File: src/rtl/ahb_arbiter.sv
// AHB-lite multi-master arbiter: round-robin grant switched only on transfer/burst boundaries.
// Define AHB_ARB_FIXED_PRIO_EN to replace round-robin with fixed priority (master 0 highest).
module ahb_arbiter #(
    parameter int mst_c  = 2,
    parameter int park_m = 0
) (
    input  logic                   hclk,
    input  logic                   hresetn,
    input  logic [mst_c-1:0][31:0] haddr_m,
    input  logic [mst_c-1:0][31:0] hwdata_m,
    input  logic [mst_c-1:0]       hwrite_m,
    input  logic [mst_c-1:0][1:0]  htrans_m,
    input  logic [mst_c-1:0][2:0]  hsize_m,
    input  logic [mst_c-1:0][2:0]  hburst_m,
    output logic [mst_c-1:0][31:0] hrdata_m,
    output logic [mst_c-1:0][1:0]  hresp_m,
    output logic [mst_c-1:0]       hready_m,
    output logic [31:0]            haddr,
    output logic [31:0]            hwdata,
    output logic                   hwrite,
    output logic [1:0]             htrans,
    output logic [2:0]             hsize,
    output logic [2:0]             hburst,
    input  logic [31:0]            hrdata,
    input  logic [1:0]             hresp,
    input  logic                   hready,
    output logic [mst_c-1:0]       grant
);
    localparam int IDX_W = (mst_c > 1) ? $clog2(mst_c) : 1;
    localparam logic [IDX_W-1:0] PARK_IDX = IDX_W'(park_m);

    localparam logic [1:0] TR_IDLE   = 2'b00;
    localparam logic [1:0] TR_BUSY   = 2'b01;
    localparam logic [1:0] TR_NONSEQ = 2'b10;
    localparam logic [1:0] TR_SEQ    = 2'b11;
    localparam logic [2:0] BU_SINGLE = 3'b000;
    localparam logic [2:0] BU_INCR   = 3'b001;

    typedef enum logic [1:0] {ARB, BURST, BURST_U} state_e;

    state_e           state_q, state_d;
    logic [IDX_W-1:0] grant_q, grant_d;
    logic [IDX_W-1:0] dph_q, dph_d;
    logic             dph_vld_q, dph_vld_d;
    logic [3:0]       beat_cnt_q, beat_cnt_d;
    logic [mst_c-1:0] req;
    logic [IDX_W-1:0] pick;
    logic [1:0]       own_trans;
    logic [2:0]       own_burst;
    logic             arb;

    // Remaining beats after the NONSEQ beat: 4-, 8- or 16-beat bursts.
    function automatic logic [3:0] burst_last(input logic [1:0] len_code);
        case (len_code)
            2'b01:   return 4'd3;
            2'b10:   return 4'd7;
            default: return 4'd15;
        endcase
    endfunction

    always_comb begin
        for (int i = 0; i < mst_c; i++) req[i] = (htrans_m[i] == TR_NONSEQ);
    end

    assign own_trans = htrans_m[grant_q];
    assign own_burst = hburst_m[grant_q];

`ifdef AHB_ARB_FIXED_PRIO_EN
    always_comb begin
        pick = PARK_IDX;
        for (int i = mst_c - 1; i >= 0; i--) begin
            if (req[i]) pick = IDX_W'(i);
        end
    end
`else
    logic [IDX_W-1:0] rr_ptr_q, rr_ptr_d;
    logic [IDX_W-1:0] cand;
    logic             found;

    always_comb begin
        pick  = PARK_IDX;
        cand  = '0;
        found = 1'b0;
        for (int k = 0; k < mst_c; k++) begin
            cand = IDX_W'((int'(rr_ptr_q) + k) % mst_c);
            if (!found && req[cand]) begin
                pick  = cand;
                found = 1'b1;
            end
        end
    end

    always_comb begin
        rr_ptr_d = rr_ptr_q;
        if (grant_d != grant_q) rr_ptr_d = IDX_W'((int'(grant_d) + 1) % mst_c);
    end

    always_ff @(posedge hclk or negedge hresetn) begin
        if (!hresetn) rr_ptr_q <= IDX_W'((park_m + 1) % mst_c);
        else          rr_ptr_q <= rr_ptr_d;
    end
`endif

    // NOTE: every always_comb target gets a default first, so no path leaves a latch.
    always_comb begin
        state_d    = state_q;
        grant_d    = grant_q;
        dph_d      = dph_q;
        dph_vld_d  = dph_vld_q;
        beat_cnt_d = beat_cnt_q;
        arb        = 1'b0;
        if (hready) begin
            dph_d     = grant_q;
            dph_vld_d = own_trans[1];
            case (state_q)
                BURST: begin
                    if (own_trans == TR_SEQ && beat_cnt_q > 4'd1) begin
                        beat_cnt_d = beat_cnt_q - 4'd1;
                    end else if (own_trans != TR_BUSY) begin
                        beat_cnt_d = '0;
                        arb        = 1'b1;
                    end
                end
                BURST_U: arb = (own_trans == TR_IDLE) || (own_trans == TR_NONSEQ);
                default: arb = 1'b1;
            endcase
            // A boundary edge re-arbitrates immediately, so the owner's new NONSEQ can lock again.
            if (arb) begin
                state_d = ARB;
                if (own_trans == TR_NONSEQ && own_burst != BU_SINGLE) begin
                    if (own_burst == BU_INCR) begin
                        state_d = BURST_U;
                    end else begin
                        state_d    = BURST;
                        beat_cnt_d = burst_last(own_burst[2:1]);
                    end
                end else begin
                    grant_d = pick;
                end
            end
        end
    end

    // NOTE: state flops use non-blocking assignments so all of them update from pre-edge values.
    always_ff @(posedge hclk or negedge hresetn) begin
        if (!hresetn) begin
            state_q    <= ARB;
            grant_q    <= PARK_IDX;
            dph_q      <= PARK_IDX;
            dph_vld_q  <= 1'b0;
            beat_cnt_q <= '0;
        end else begin
            state_q    <= state_d;
            grant_q    <= grant_d;
            dph_q      <= dph_d;
            dph_vld_q  <= dph_vld_d;
            beat_cnt_q <= beat_cnt_d;
        end
    end

    assign haddr    = haddr_m[grant_q];
    assign hwrite   = hwrite_m[grant_q];
    assign htrans   = own_trans;
    assign hsize    = hsize_m[grant_q];
    assign hburst   = own_burst;
    assign hwdata   = hwdata_m[dph_q];
    assign hrdata_m = {mst_c{hrdata}};

    always_comb begin
        hready_m = '1;
        hresp_m  = '0;
        grant    = '0;
        grant[grant_q] = 1'b1;
        for (int i = 0; i < mst_c; i++) begin
            if (IDX_W'(i) == grant_q || (dph_vld_q && IDX_W'(i) == dph_q)) hready_m[i] = hready;
            else if (req[i])                                               hready_m[i] = 1'b0;
            if (dph_vld_q && IDX_W'(i) == dph_q) hresp_m[i] = hresp;
        end
    end
endmodule

File: config.mk
export PLATFORM = asap7
export DESIGN_NAME = ahb_arbiter
export DESIGN_NICKNAME = d
export VERILOG_FILES = /design/src/rtl/ahb_arbiter.sv
export SDC_FILE = /design/constraint.sdc
export NUM_CORES = 1
export LEC_CHECK = 0
export ABC_AREA = 0
export BUFFER_PORTS_ARGS = -buffer_cell BUFx4_ASAP7_75t_R
export CORE_MARGIN = 1.2
export CORE_UTILIZATION = 30
export CORNER = WC
export CTS_CLUSTER_DIAMETER = 5
export DETAILED_ROUTE_END_ITERATION = 8
export GPL_TIMING_DRIVEN = 1
export HOLD_SLACK_MARGIN = 5.0
export PLACE_DENSITY_LB_ADDON = 0.05
export SLEW_MARGIN = 0
export SYNTH_ARGS = -nofsm -noshare
export SYNTH_HDL_FRONTEND = slang
export SYNTH_SLANG_ARGS = --single-unit
File: constraint.sdc
# times in ps, capacitances in fF
create_clock -name hclk -period 450 [get_ports hclk]
set_clock_uncertainty 5 [all_clocks]
set_input_delay 22.5 -clock hclk [delete_from_list [all_inputs] [get_ports hclk]]
set_output_delay 22.5 -clock hclk [all_outputs]
set_load 2 [all_outputs]
### Yosys cells after proc, flatten, opt, wreduce, memory -nomap -nowiden

Cells that the tools add are included.

* ROM bits: 0
* logic and storage cells: 84
* register bits after elaboration: 10
* memory bits (writable): 0
* memories kept: 0
* latch bits: 0
* output and inout bits: 145
* bits of input ports: 183

* equality and inequality tests: 11
* div/mod/pow operators: 0
* multipliers: 0
* $lt $le $gt $ge: 6
* shifts and indexed selects: 0
* reductions and logical operators: 13
* bitwise gates (word level): 2
* add/sub/neg operators: 3
* multiplexer cells: 43

Operators with widths (number)
* 32-bit 2-to-1 mux: 4
* 4-bit 2-to-1 mux: 6
* 1-bit 2-to-1 mux: 20
* 2-bit equality test (second input constant): 6
* 2-bit 2-to-1 mux: 6
* 3-bit 2-to-1 mux: 4
* 1-bit by 2-bit < comparator with 1-bit output (second input constant): 4
* 4-bit case mux with 2 select lines: 1
* 1-bit logical AND: 6
* 2-bit by 1-bit equality test with 1-bit output (second input constant): 2
* 4-bit by 1-bit > comparator with 1-bit output (second input constant): 1
* 4-bit by 1-bit subtractor with 4-bit output (second input constant): 1
* 3-bit by 1-bit equality test with 1-bit output (second input constant): 1
* 1-bit logical OR: 3
* 3-bit nonzero test: 1
* 1-bit adder (second input constant): 2
* 2-bit zero test: 1
* 2-bit by 1-bit != test with 1-bit output (second input constant): 1
* 1-bit NOT: 2
* 1-bit case mux with 2 select lines: 1
* 2-bit AND reduction: 1
* 1-bit demux with 1-bit select: 1
* 1-bit >= comparator (second input constant): 1
* 1-bit zero test: 1
* 1-bit != test: 1

### Depth between registers and ports, before layout

Gate-level depths: netlist of the first run.

* word-level depth: 11
* depth in mapped cells: 8

### Least setup slack after synthesis of the first run

Ideal clock, no wire load.

* kind: reg-to-reg
* start point: register grant_q
* end point: register rr_ptr_q
* slack: 28.0 ps
* stages on the path, launching flop included: 8
* required time: 434.4 ps
* setup time: 10.6 ps
* arrival time: 406.5 ps
* path buffers: 2
* path through: DFFASRHQNx1 -> BUFx6f -> AND2x2 -> AOI21x1 -> AOI211x1 -> OR4x1 -> OA211x2 -> BUFx6f

* word-level cells in the longest chain between the ends: 10
* elaborated cells on any way between the ends: 21
* those cells by class: 1 x add/sub; 4 x eq/ne; 11 x mux; 5 x reduce/logical

Ends and longest elaborated chain
* start: declaration: line 42 `logic [IDX_W-1:0] grant_q, grant_d;`
* start signal: assignment: line 154 `grant_q <= grant_d;`
* 2-bit 2-to-1 mux (not written as such) (2 in series): line 65 `assign own_trans = htrans_m[grant_q];`
* 2-bit by 1-bit != test with 1-bit output or 2-bit equality test (tied branches): line 119, 117
* 1-bit 2-to-1 mux or 1-bit logical AND (tied branches): line 119, 117
* 1-bit 2-to-1 mux: line 117 `if (own_trans == TR_SEQ && beat_cnt_q > 4'd1) begin`
* 1-bit case mux with 2 select lines: line 115 `case (state_q)`
* 1-bit 2-to-1 mux: line 112 `if (hready) begin`
* 1-bit 2-to-1 mux: line 128 `if (arb) begin`
* 1-bit 2-to-1 mux: line 112
* 1-bit adder or 1-bit != test (tied branches): line 95 `if (grant_d != grant_q) rr_ptr_d = IDX_W'((int'(grant_d) + 1) % mst_c);`
* end signal: assignment: line 99 `if (!hresetn) rr_ptr_q <= IDX_W'((park_m + 1) % mst_c);`
* end signal: assignment: line 100 `else rr_ptr_q <= rr_ptr_d;`
* end: declaration: line 76 `logic [IDX_W-1:0] rr_ptr_q, rr_ptr_d;`

Parallel ways exist; a longest one is shown, timed or not. The select of a mux whose other input is x is not followed.
A chain may end at the register's enable or synchronous reset.

### Final worst setup path of the first run

* start point: register grant_q
* end point: register state_q[1]

* word-level cells in the longest chain between the ends: 8
* elaborated cells on any way between the ends: 20
* those cells by class: 4 x eq/ne; 10 x mux; 6 x reduce/logical

Ends and longest elaborated chain
* 2-bit 2-to-1 mux (not written as such) (2 in series): line 65
* 2-bit by 1-bit != test with 1-bit output or 2-bit equality test (tied branches): line 119, 117
* 1-bit 2-to-1 mux or 1-bit logical AND (tied branches): line 119, 117
* 1-bit 2-to-1 mux: line 117
* 1-bit case mux with 2 select lines: line 115
* 1-bit 2-to-1 mux: line 112
* 2-bit AND reduction (no line)
* end signal: assignment: line 153 `state_q <= state_d;`
* end: declaration: line 41 `state_e state_q, state_d;`

Parallel ways exist; a longest one is shown, timed or not. The select of a mux whose other input is x is not followed.

==> results_tabular.tex, run 1 <==
\begin{tabular}{lr}
\hline
Metric & Value \\
\hline
\multicolumn{2}{l}{\textbf{Logic synthesis}} \\
\quad Post-synth top area share & 0.224 \\
\quad Flip-flop and latch count after synthesis & 10 \\
\quad Cell area after synthesis & 31.2 um\^{}2 \\
\quad Count of unique library cells instantiated by Yosys & 32 \\
\quad Number of warnings printed during yosys synthesis & 1 \\
\quad Post-synth ARST share & 1.00 \\
\quad Post-Synthesis Cells & 328 \\
\quad Top flip-flop cell by instance count after synthesis & DFFASRHQNx1 \\
\quad Sequential fraction of the synthesis area & 0.121 \\
\quad Synthesized area per cell & 0.0952 um\^{}2 \\
\quad Largest cells by area after synthesis & AO21x1 (22\%), AND2x2 (22\%), BUFx2 (19\%) \\
\quad Synth area leader & AO21x1 \\
\multicolumn{2}{l}{\textbf{Global route}} \\
\quad Global-route wire length before repair & 1830 um \\
\quad Global-route usage over all layers & 0.0874 \\
\quad Number of global-route vias before repair & 3403 \\
\quad Final global-route overflow total & 0 \\
\quad Largest net degree at the start of global routing & 28 \\
\multicolumn{2}{l}{\textbf{Layout}} \\
\quad Signed area change from the synthesized netlist to the final layout & 68.8\% \\
\quad Utilization after layout & 0.520 \\
\quad Fraction of final layout cells with drive strength greater than 1 & 0.690 \\
\quad Fillers & 597 \\
\quad Post-route insts no fill & 577 \\
\quad Antenna diode count & 0 \\
\quad Final nets & 687 \\
\multicolumn{2}{l}{\textbf{Timing}} \\
\quad Fmax & 2280 MHz \\
\quad Setup repair after global routing missed its margin & yes \\
\quad Worst hold slack after final layout & 7.91 ps \\
\quad Count of final max-slew check failures & 0 \\
\quad Hold Violations, Final & 0 \\
\quad Worst Tran Pin Value & 107 ps \\
\quad Finish-stage setup viols & 0 \\
\quad Worst slew margin relative to its limit & 0.664 \\
\quad Post-layout minimum cycle time & 439 ps \\
\quad Tcrit/Tclk final & 0.976 \\
\multicolumn{2}{l}{\textbf{Routing}} \\
\quad Average wire per standard cell & 2.06 um \\
\quad M4 wire length & 181 um \\
\quad Detailed-router iteration count before antenna repair & 2 \\
\quad Starting DRC count in detailed routing & 26 \\
\quad M2 layer wirelength in the final routing & 398 um \\
\quad Number of vias after detailed routing & 3469 \\
\quad Routed wire length & 1190 um \\
\quad Number of nets still failing antenna checks after routing & 0 \\
\quad Number of remaining DRC errors & 0 \\
\quad Avg Vias per Cell & 6.01 \\
\quad Routed length on M3 & 453 um \\
\multicolumn{2}{l}{\textbf{Power}} \\
\quad Peak supply drop & 1230 uV \\
\quad Int Pwr & 155 uW \\
\quad Clk network pwr share & 0.076 \\
\quad Switching Power & 91.5 uW \\
\quad Total power divided by cell area & 4700 nW/um\^{}2 \\
\quad Net switching share of the total power & 0.370 \\
\quad Combinational share of power & 0.795 \\
\quad Proportion of power drawn by flip-flops and latches & 0.129 \\
\quad Leak Pwr & 0.697 uW \\
\multicolumn{2}{l}{\textbf{Worst hold path}} \\
\quad Worst hold path class & in2async \\
\multicolumn{2}{l}{\textbf{Clocking}} \\
\quad TritonCTS clock tree & built \\
\quad Clock-pin transition on the worst setup and hold timing paths & 33 ps \\
\quad \# clock sinks & 10 \\
\quad Clock Latency Late Sink & 60 ps \\
\quad Clock H-tree levels & 1 \\
\quad Clock tree root buffer cell & BUFx2 \\
\quad CTS buffer count & 3 \\
\quad Largest buffer count on any clock path & 2 \\
\multicolumn{2}{l}{\textbf{Setup path}} \\
\quad Largest stage delay, worst path & 112 ps \\
\quad Data required time of the worst path & 482 ps \\
\quad CP Capture Type & flip-flop \\
\quad Critical-path top delay cell & DFFASRHQNx1 \\
\quad Crit path arrival time & 471 ps \\
\quad Highest fanout seen on the critical path & 6 \\
\quad Chain of cells forming the critical path & BUFx3 -> BUFx3 -> AND2x2 -> AOI21x1 -> AO211x2 -> AND5x1 -> AO21x1 \\
\quad Critical Path Source Type & flip-flop \\
\quad Most frequent cell on the critical path & BUFx3 \\
\quad Classification of the worst setup path & reg2reg \\
\multicolumn{2}{l}{\textbf{Die}} \\
\quad Die H & 12.6 um \\
\quad Width of the die & 12.6 um \\
\quad Number of top-level pins & 328 \\
\quad Core Area & 101 um\^{}2 \\
\quad \# rows & 37 \\
\quad Initial Util & 0.308 \\
\quad Die outline area & 159 um\^{}2 \\
\multicolumn{2}{l}{\textbf{Run}} \\
\quad Number of maximum-capacitance constraint violations & 0 \\
\multicolumn{2}{l}{\textbf{Place}} \\
\quad Placed cell count & 568 \\
\quad Total of buffers placed on input and output ports & 231 \\
\quad Placer's final routability congestion estimate & 0.539 \\
\quad Post-detailed-placement half-perimeter wirelength & 1040 um \\
\multicolumn{2}{l}{\textbf{Status}} \\
\quad Run status & completed \\
\hline
\end{tabular}
-- worst paths after layout --
path / slack [ps] / end / start / cells past startpoint
worst max-delay path: 11 / state_q[1] / grant_q / 7
min in group hclk: 16 / dph_q / hready / 3
max in group asynchronous: 382 / rr_ptr_q / hresetn / 3
worst min register to register: 86 / beat_cnt_q[3] / beat_cnt_q[3] / 1
worst min-delay path: 8 / beat_cnt_q[0] / hresetn / 3
worst max register to register: 11 / state_q[1] / grant_q / 7
-- cells in the final DEF (no fill, tap or decap), types with 3 or more instances in the layout --
cell type	netlist	final
AND2x2	77	77
AND3x1	6	6
AO21x1	80	80
AOI21x1	4	4
BUFx2	83	13
BUFx3	0	6
BUFx4	0	231
DFFASRHQNx1	10	10
INVx1	15	13
NAND2x1	8	8
NOR2x1	5	5
OA21x2	4	4
OAI21x1	4	4
OR2x2	3	3
OR3x1	4	4
OR4x1	3	3
TIEHIx1	1	10
-- critical path, delay by kind of cell (launching register included) --
kind,cells,cell delay [ps]
AO/OA/AOI/OAI,3,132
buffers and inverters,2,73
flip-flops,1,112
AND/OR/NAND/NOR,2,93
-- metal layers --
| layer | share of wire | global-route usage |
|---|---|---|
| M7 | 0 | 0 |
| M2 | 0.34 | 0.182 |
| M6 | 0.0084 | 0.00927 |
| M5 | 0.12 | 0.0546 |
| M4 | 0.15 | 0.0506 |
| M3 | 0.38 | 0.143 |
-- cells in the mapped netlist, types with 2 or more instances --
cell	number
DFFASRHQNx1	10
AO21x1	80
AOI22x1	2
AND3x1	6
INVx1	15
BUFx6f	2
NOR2x1	5
AOI21x1	4
OAI21x1	4
OR2x2	3
OA211x2	2
OR3x1	4
OA21x2	4
BUFx2	83
AND2x2	77
OR4x1	3
NAND2x1	8
XNOR2x2	2
-- power by group through the flow --
stage          Clock, uW  Combinational [uW]  Sequential (uW)
5_1_grt             19.5                 206             32.5
2_1_floorplan          0                 124             31.3
6_report            18.7                 197             32.0
3_3_place_gp           0                 195             32.9
3_5_place_dp           0                 195             32.8
4_1_cts             18.9                 197             32.0
-- logic make-up after synthesis --
family | share of synthesized area
buffers and inverters | 0.231
and+or+nand+nor | 0.319
other | 0.00140
xor gates and xnor gates | 0.0103
AOI/OAI and AO/OA | 0.317
DFF | 0.121
-- registers in the layout (all words and copies together), names as in the netlist --
name and cells:
beat_cnt_q 4, grant_q 1, dph_q 1, state_q 2
dph_vld_q 1, rr_ptr_q 1
-- final cells by class --
class | instances | area, um^2 | share of cell area
tie | 10 | 0.437 | 0.00830
timing repair buffer | 248 | 25.0 | 0.474
clock buffer | 4 | 0.394 | 0.00747
inverter | 16 | 0.773 | 0.0147
sequential | 10 | 3.79 | 0.0719
tap | 74 | 2.16 | 0.0409
multi-input combinational | 215 | 20.2 | 0.383
-- timing repair --
| action | 4_1_cts | 5_1_grt |
|---|---|---|
| setup buffers | 2 | 1 |
| pin swaps | 0 | 0 |
| endpoints found under the setup margin | 19 | 22 |
| hold buffers | 2 | 0 |
| endpoints found under the hold margin | 10 | 0 |
| resized for setup | 0 | 5 |
-- metrics by stage --
stage | TNS (ps) | total power [uW] | instance area (um^2) | setup slack (ps)
2_1_floorplan | 0 | 156 | 31.6 | 28.0
3_3_place_gp | 0 | 228 | 51.9 | 37.9
3_5_place_dp | 0 | 228 | 51.9 | 29.6
4_1_cts | 0 | 248 | 52.6 | 3.89
5_1_grt | -5.35 | 258 | 52.7 | -3.99
6_report | 0 | 248 | 52.7 | 10.6
(Power assumes the default switching activity.)
==> inputs of run 2 (changes only) <==
CORE_ASPECT_RATIO = 1.2   (was not set)
==> run 2 against run 1 <==
Compared with the run above: fmax grew 1.3%; global-route usage increased by 0.70 points; largest power group unchanged; clock power grew 24%; hold slack got worse by 3.7 ps; via count rose by 1.4%; largest cell class unchanged.
==> results_tabular.tex, run 2 (synthesis gave the netlist of run 1 again) <==
\begin{tabular}{lr}
\hline
Metric & Value \\
\hline
\multicolumn{2}{l}{\textbf{Status}} \\
\quad Run status & completed (unchanged) \\
\multicolumn{2}{l}{\textbf{Setup path}} \\
\quad Classification of the worst setup path & reg2out (was reg2reg) \\
\quad Critical Path Source Type & flip-flop (unchanged) \\
\quad Highest fanout seen on the critical path & 29 (was 6) \\
\quad Crit path arrival time & 406 ps (was 471 ps) \\
\quad CP Capture Type & output port (was flip-flop) \\
\quad Data required time of the worst path & 423 ps (was 482 ps) \\
\multicolumn{2}{l}{\textbf{Layout}} \\
\quad Largest Register & beat\_cnt\_q (unchanged) \\
\quad Utilization after layout & 0.529 (was 0.520) \\
\quad Fillers & 577 (was 597) \\
\quad Signed area change from the synthesized netlist to the final layout & 68.9\% (was 68.8\%) \\
\quad Largest registers in the final layout & beat\_cnt\_q (4), state\_q (2) (unchanged) \\
\quad Final nets & 684 (was 687) \\
\quad Number of flip-flops under the largest register name & 4 (unchanged) \\
\quad Post-route insts no fill & 580 (was 577) \\
\quad Most frequent cells in the layout & BUFx4 (234), AO21x1 (80), AND2x2 (77), INVx1 (14) (was BUFx4 (231), AO21x1 (80), AND2x2 (77), INVx1 (13), BUFx2 (13)) \\
\quad Fraction of final layout cells with drive strength greater than 1 & 0.686 (was 0.690) \\
\quad Area of all placed cells without fillers & 52.7 um\^{}2 (about the same) \\
\quad Antenna diode count & 0 (unchanged) \\
\quad Most common cell after layout, fill and taps aside & BUFx4 (unchanged) \\
\multicolumn{2}{l}{\textbf{Worst hold path}} \\
\quad Worst hold path class & in2async (unchanged) \\
\multicolumn{2}{l}{\textbf{Global route}} \\
\quad M3 demand-to-capacity share in global routing & 0.177 (was 0.143) \\
\quad Global routing usage on M4 & 0.0560 (was 0.0506) \\
\quad Most crowded layer after global routing & M3 (was M2) \\
\quad Fraction of M2 tracks used by global routing & 0.174 (was 0.182) \\
\quad Largest net degree at the start of global routing & 34 (was 28) \\
\quad Global-route usage over all layers & 0.0944 (was 0.0874) \\
\quad Final global-route overflow total & 0 (unchanged) \\
\quad Global-route wire length before repair & 1880 um (was 1830 um) \\
\quad Number of global-route vias before repair & 3303 (was 3403) \\
\multicolumn{2}{l}{\textbf{Routing}} \\
\quad Detailed-router iteration count before antenna repair & 3 (was 2) \\
\quad Number of vias after detailed routing & 3516 (was 3469) \\
\quad Avg Vias per Cell & 6.06 (was 6.01) \\
\quad Starting DRC count in detailed routing & 45 (was 26) \\
\quad Routed wire length & 1300 um (was 1190 um) \\
\quad Number of nets still failing antenna checks after routing & 0 (unchanged) \\
\quad Number of remaining DRC errors & 0 (unchanged) \\
\quad Average wire per standard cell & 2.24 um (was 2.06 um) \\
\multicolumn{2}{l}{\textbf{Die}} \\
\quad Core Area & 99.7 um\^{}2 (was 101 um\^{}2) \\
\quad Number of top-level pins & 328 (unchanged) \\
\quad Width of the die & 11.7 um (was 12.6 um) \\
\quad Die outline area & 159 um\^{}2 (about the same) \\
\quad Initial Util & 0.313 (was 0.308) \\
\quad Die H & 13.6 um (was 12.6 um) \\
\quad \# rows & 40 (was 37) \\
\multicolumn{2}{l}{\textbf{Clocking}} \\
\quad Clock-pin transition on the worst setup and hold timing paths & 25 ps (was 33 ps) \\
\quad Clock Latency Late Sink & 69 ps (was 60 ps) \\
\quad CTS buffer count & 3 (unchanged) \\
\quad Clock H-tree levels & 1 (unchanged) \\
\quad TritonCTS clock tree & built (unchanged) \\
\quad Clock tree root buffer cell & BUFx4 (was BUFx2) \\
\quad \# clock sinks & 10 (unchanged) \\
\quad Largest buffer count on any clock path & 2 (unchanged) \\
\multicolumn{2}{l}{\textbf{Timing}} \\
\quad Post-layout minimum cycle time & 434 ps (was 439 ps) \\
\quad Hold Violations, Final & 0 (unchanged) \\
\quad Worst setup slack after layout & 16.3 ps (was 10.6 ps) \\
\quad Finish-stage setup viols & 0 (unchanged) \\
\quad Tcrit/Tclk final & 0.964 (was 0.976) \\
\quad Setup repair after global routing missed its margin & yes (unchanged) \\
\quad Count of final max-slew check failures & 0 (unchanged) \\
\quad Worst hold slack after final layout & 4.18 ps (was 7.91 ps) \\
\quad Fmax & 2310 MHz (was 2280 MHz) \\
\quad Worst slew margin relative to its limit & 0.628 (was 0.664) \\
\quad Worst Tran Pin Value & 119 ps (was 107 ps) \\
\multicolumn{2}{l}{\textbf{Power}} \\
\quad Total power divided by cell area & 4760 nW/um\^{}2 (was 4700 nW/um\^{}2) \\
\quad Peak supply drop & 1370 uV (was 1230 uV) \\
\quad Leak Pwr & 0.695 uW (was 0.697 uW) \\
\multicolumn{2}{l}{\textbf{Place}} \\
\quad Total of buffers placed on input and output ports & 231 (unchanged) \\
\quad Pre-CTS setup slack & 23.8 ps (was 29.6 ps) \\
\quad Post-placement cell area & 51.9 um\^{}2 (unchanged) \\
\quad Placer's final routability congestion estimate & 0.549 (was 0.539) \\
\quad Placed cell count & 572 (was 568) \\
\quad Post-detailed-placement half-perimeter wirelength & 1160 um (was 1040 um) \\
\multicolumn{2}{l}{\textbf{Run}} \\
\quad Number of maximum-capacitance constraint violations & 0 (unchanged) \\
\hline
\end{tabular}
run 2: cell count changes in the layout (fill, tap and decap cells not counted):
cell   delta
BUFx2     -5
BUFx3     -1
BUFx4     +3
INVx1     +1
INVx2     -1
run 2: metal layers:
layer / wire (um) / vias to the layer above
M1: - / 1352
M2: 388 / 1650
M3: 541 / 294
M4: 203 / 190
M5: 153 / 30
M6: 13 / 0
M7: 0 / -
run 2: worst max-delay path, cell delays in order, from the launching register on:
cell and delay, ps:
DFFASRHQNx1 96, BUFx3 53, BUFx6f 49, AO21x1 47, NAND2x1 23, OAI21x1 19, BUFx4 44
run 2: repair_timing:
item                                    4_1_cts  5_1_grt
hold buffers                                  2        0
setup buffers                                 2        0
endpoints found under the setup margin       27        2
gates resized for setup                       2        3
endpoints found under the hold margin        10        0
run 2: where the power goes:
group / internal, uW / switching [uW]
clock: 15.1 / 7.97
combinational: 118 / 77.4
sequential: 25.4 / 6.63
total: 159 / 92.0
run 2: worst paths after layout:
path | startpoint | to | slack (ps) | cells past startpoint
max | grant_q | hready_m[0] | 16 | 6
max in group asynchronous | hresetn | rr_ptr_q | 389 | 3
min reg2reg | beat_cnt_q[3] | beat_cnt_q[3] | 84 | 1
max reg2reg | grant_q | rr_ptr_q | 26 | 8
min in group hclk | hready | dph_q | 11 | 3
min | hresetn | dph_vld_q | 4 | 3
run 2: final cells by class:
class | instances | area, um^2 | area share
tap | 80 | 2.33 | 0.0442
multi-input combinational | 215 | 20.2 | 0.383
tie | 10 | 0.437 | 0.00829
clock buffer | 4 | 0.481 | 0.00912
timing repair buffer | 245 | 24.7 | 0.469
inverter | 16 | 0.758 | 0.0144
sequential | 10 | 3.79 | 0.0719
run 2: metrics by stage:
step / TNS (ps) / total power (uW)
after floorplan: 0 / 156
after global placement: 0 / 228
after detailed placement: 0 / 229
after CTS: 0 / 253
after global routing: -0.696 / 262
final: 0 / 251
==> inputs of run 3 (changes only) <==
ABC_AREA = not set   (was 0)
CORE_ASPECT_RATIO = 0.5   (was 1.2)
==> run 3 against run 2 <==
Compared with the run above: critical path type is now reg2reg; largest cell class unchanged; first-iteration DRC count rose by 31%; critical endpoint is now beat_cnt_q[1]; total power down 0.52%; global-route usage fell by 0.93 points; flip-flop and latch count is the same.
==> results_tabular.tex, run 3 (synthesis gave the netlist of run 1 again) <==
\begin{tabular}{lr}
\hline
Metric & Value \\
\hline
\multicolumn{2}{l}{\textbf{Clocking}} \\
\quad Clock Latency Late Sink & 69 ps (about the same) \\
\quad CTS buffer count & 3 (unchanged) \\
\quad Clock tree root buffer cell & BUFx4 (unchanged) \\
\quad TritonCTS clock tree & built (unchanged) \\
\quad Clock-pin transition on the worst setup and hold timing paths & 25 ps (about the same) \\
\quad Clock H-tree levels & 1 (unchanged) \\
\quad \# clock sinks & 10 (unchanged) \\
\quad Largest buffer count on any clock path & 2 (unchanged) \\
\multicolumn{2}{l}{\textbf{Routing}} \\
\quad Number of nets still failing antenna checks after routing & 0 (unchanged) \\
\quad M4 wire length & 153 um (was 203 um) \\
\quad Number of vias after detailed routing & 3429 (was 3516) \\
\quad Average wire per standard cell & 2.10 um (was 2.24 um) \\
\quad Routed length on M3 & 450 um (was 541 um) \\
\quad M2 layer wirelength in the final routing & 334 um (was 388 um) \\
\quad Detailed-router iteration count before antenna repair & 3 (unchanged) \\
\quad Routed wire length & 1160 um (was 1300 um) \\
\quad Starting DRC count in detailed routing & 59 (was 45) \\
\quad Avg Vias per Cell & 6.23 (was 6.06) \\
\quad Number of remaining DRC errors & 0 (unchanged) \\
\multicolumn{2}{l}{\textbf{Place}} \\
\quad Total of buffers placed on input and output ports & 231 (unchanged) \\
\quad Placer's final routability congestion estimate & 0.583 (was 0.549) \\
\quad Placed cell count & 541 (was 572) \\
\quad Post-detailed-placement half-perimeter wirelength & 1030 um (was 1160 um) \\
\multicolumn{2}{l}{\textbf{Status}} \\
\quad Run status & completed (unchanged) \\
\multicolumn{2}{l}{\textbf{Timing}} \\
\quad Finish-stage setup viols & 0 (unchanged) \\
\quad Hold Violations, Final & 0 (unchanged) \\
\quad Count of final max-slew check failures & 0 (unchanged) \\
\quad Worst slew margin relative to its limit & 0.458 (was 0.628) \\
\quad Total Negative Setup Slacks & 0 ps (unchanged) \\
\quad Tcrit/Tclk final & 0.967 (was 0.964) \\
\quad Post-layout minimum cycle time & 435 ps (was 434 ps) \\
\quad Worst Tran Pin Value & 173 ps (was 119 ps) \\
\quad Setup repair after global routing missed its margin & no (was yes) \\
\quad Fmax & 2300 MHz (was 2310 MHz) \\
\quad Worst hold slack after final layout & 11.1 ps (was 4.18 ps) \\
\multicolumn{2}{l}{\textbf{Setup path}} \\
\quad Critical-path top delay cell & DFFASRHQNx1 (unchanged) \\
\quad Classification of the worst setup path & reg2reg (was reg2out) \\
\quad Crit path arrival time & 471 ps (was 406 ps) \\
\quad CP Capture Type & flip-flop (was output port) \\
\quad Highest fanout seen on the critical path & 19 (was 29) \\
\quad Largest stage delay, worst path & 115 ps (was 96 ps) \\
\quad Critical Path Source Type & flip-flop (unchanged) \\
\quad Chain of cells forming the critical path & BUFx2 -> BUFx6f -> OR3x1 -> NAND2x1 -> AND3x1 -> AO221x1 (was BUFx3 -> BUFx6f -> AO21x1 -> NAND2x1 -> OAI21x1 -> BUFx4) \\
\quad Data required time of the worst path & 486 ps (was 423 ps) \\
\multicolumn{2}{l}{\textbf{Power}} \\
\quad Leak Pwr & 0.694 uW (was 0.695 uW) \\
\quad Clk network pwr share & 0.093 (was 0.092) \\
\quad Net switching share of the total power & 0.366 (about the same) \\
\quad Total power & 250 uW (was 251 uW) \\
\quad Int Pwr & 158 uW (was 159 uW) \\
\quad Combinational share of power & 0.777 (was 0.780) \\
\quad Peak supply drop & 897 uV (was 1370 uV) \\
\quad Switching Power & 91.4 uW (was 92.0 uW) \\
\quad Total power divided by cell area & 4820 nW/um\^{}2 (was 4760 nW/um\^{}2) \\
\quad Proportion of power drawn by flip-flops and latches & 0.130 (was 0.127) \\
\multicolumn{2}{l}{\textbf{Global route}} \\
\quad Global-route usage over all layers & 0.0851 (was 0.0944) \\
\quad Number of global-route vias before repair & 3584 (was 3303) \\
\quad Global routing usage on M4 & 0.0482 (was 0.0560) \\
\quad Fraction of M2 tracks used by global routing & 0.143 (was 0.174) \\
\quad Most crowded layer after global routing & M3 (unchanged) \\
\quad Global-route wire length before repair & 1750 um (was 1880 um) \\
\quad Final global-route overflow total & 0 (unchanged) \\
\quad M3 demand-to-capacity share in global routing & 0.147 (was 0.177) \\
\quad Largest net degree at the start of global routing & 34 (unchanged) \\
\multicolumn{2}{l}{\textbf{Die}} \\
\quad \# rows & 26 (was 40) \\
\quad Die H & 9.62 um (was 13.6 um) \\
\quad Core Area & 101 um\^{}2 (was 99.7 um\^{}2) \\
\quad Initial Util & 0.310 (was 0.313) \\
\quad Die outline area & 162 um\^{}2 (was 159 um\^{}2) \\
\quad Number of top-level pins & 328 (unchanged) \\
\quad Width of the die & 16.8 um (was 11.7 um) \\
\multicolumn{2}{l}{\textbf{Layout}} \\
\quad Largest Register & beat\_cnt\_q (unchanged) \\
\quad Post-route insts no fill & 550 (was 580) \\
\quad Final nets & 682 (was 684) \\
\quad Most frequent cells in the layout & BUFx4 (234), AO21x1 (80), AND2x2 (77), INVx1 (13) (was BUFx4 (234), AO21x1 (80), AND2x2 (77), INVx1 (14)) \\
\quad Largest registers in the final layout & beat\_cnt\_q (4), state\_q (2) (unchanged) \\
\quad Number of flip-flops under the largest register name & 4 (unchanged) \\
\quad Signed area change from the synthesized netlist to the final layout & 65.9\% (was 68.9\%) \\
\quad Utilization after layout & 0.514 (was 0.529) \\
\quad Fraction of final layout cells with drive strength greater than 1 & 0.687 (was 0.686) \\
\quad Antenna diode count & 0 (unchanged) \\
\quad Fillers & 593 (was 577) \\
\quad Most common cell after layout, fill and taps aside & BUFx4 (unchanged) \\
\multicolumn{2}{l}{\textbf{Worst hold path}} \\
\quad Worst hold path class & in2reg (was in2async) \\
\multicolumn{2}{l}{\textbf{Run}} \\
\quad Number of maximum-capacitance constraint violations & 0 (unchanged) \\
\hline
\end{tabular}
-- run 3: changes by cell type in the layout (fill, tap and decap cells not counted) --
cell,previous run,this run
BUFx6f,1,2
BUFx2,8,9
INVx1,14,13
BUFx3,5,1
INVx3,0,1
-- run 3: per-stage QoR --
step | setup slack [ps] | instance area, um^2
after floorplan | 28.0 | 31.6
after global placement | 25.5 | 50.9
after detailed placement | 23.1 | 50.9
after CTS | 6.45 | 51.7
after global routing | 0.102 | 51.8
final | 14.9 | 51.8
-- run 3: metal layers --
metal / up-vias / share of wire
M7: - / 0
M6: 0 / 0.0017
M5: 6 / 0.19
M4: 251 / 0.13
M3: 299 / 0.39
M2: 1525 / 0.29
M1: 1348 / -
-- run 3: path summary, 6_finish.rpt --
path,endpoint,slack (ps),from,cells past startpoint
min in group asynchronous,state_q[1],26,hresetn,4
max,beat_cnt_q[1],15,grant_q,6
max reg2reg,beat_cnt_q[1],15,grant_q,6
max in group asynchronous,rr_ptr_q,364,hresetn,4
min,beat_cnt_q[2],11,hready,3
min reg2reg,beat_cnt_q[3],86,beat_cnt_q[3],1
-- run 3: critical path: cells and delay by family, from the launching register on --
kind	cells	cell delay [ps]
AO/OA/AOI/OAI	1	37
flip-flops	1	115
AND/OR/NAND/NOR	3	167
buffers and inverters	2	81
-- run 3: power groups by stage --
stage | clock (uW) | sequential (uW) | combinational (uW)
final | 23.2 | 32.6 | 194
after global routing | 24.3 | 33.2 | 204
after CTS | 23.4 | 32.5 | 196
after detailed placement | 0 | 32.9 | 194
after global placement | 0 | 33.1 | 194
after floorplan | 0 | 31.3 | 124
-- run 3: timing repair --
action                     in CTS  in global routing
hold buffers                    3                  0
gates cloned                    0                  0
gates resized for setup         2                  3
setup endpoints to repair       3                  2
setup buffers                   2                  0
hold endpoints to repair       10                  0
-- run 3: final cells by class --
class	instances	area [um^2]	area share
Clock buffer	4	0.481	0.00929
Inverter	16	0.787	0.0152
Multi-Input combinational cell	215	20.2	0.390
Sequential cell	10	3.79	0.0732
Tap cell	52	1.52	0.0293
Tie cell	10	0.437	0.00844
Timing Repair Buffer	243	24.6	0.475
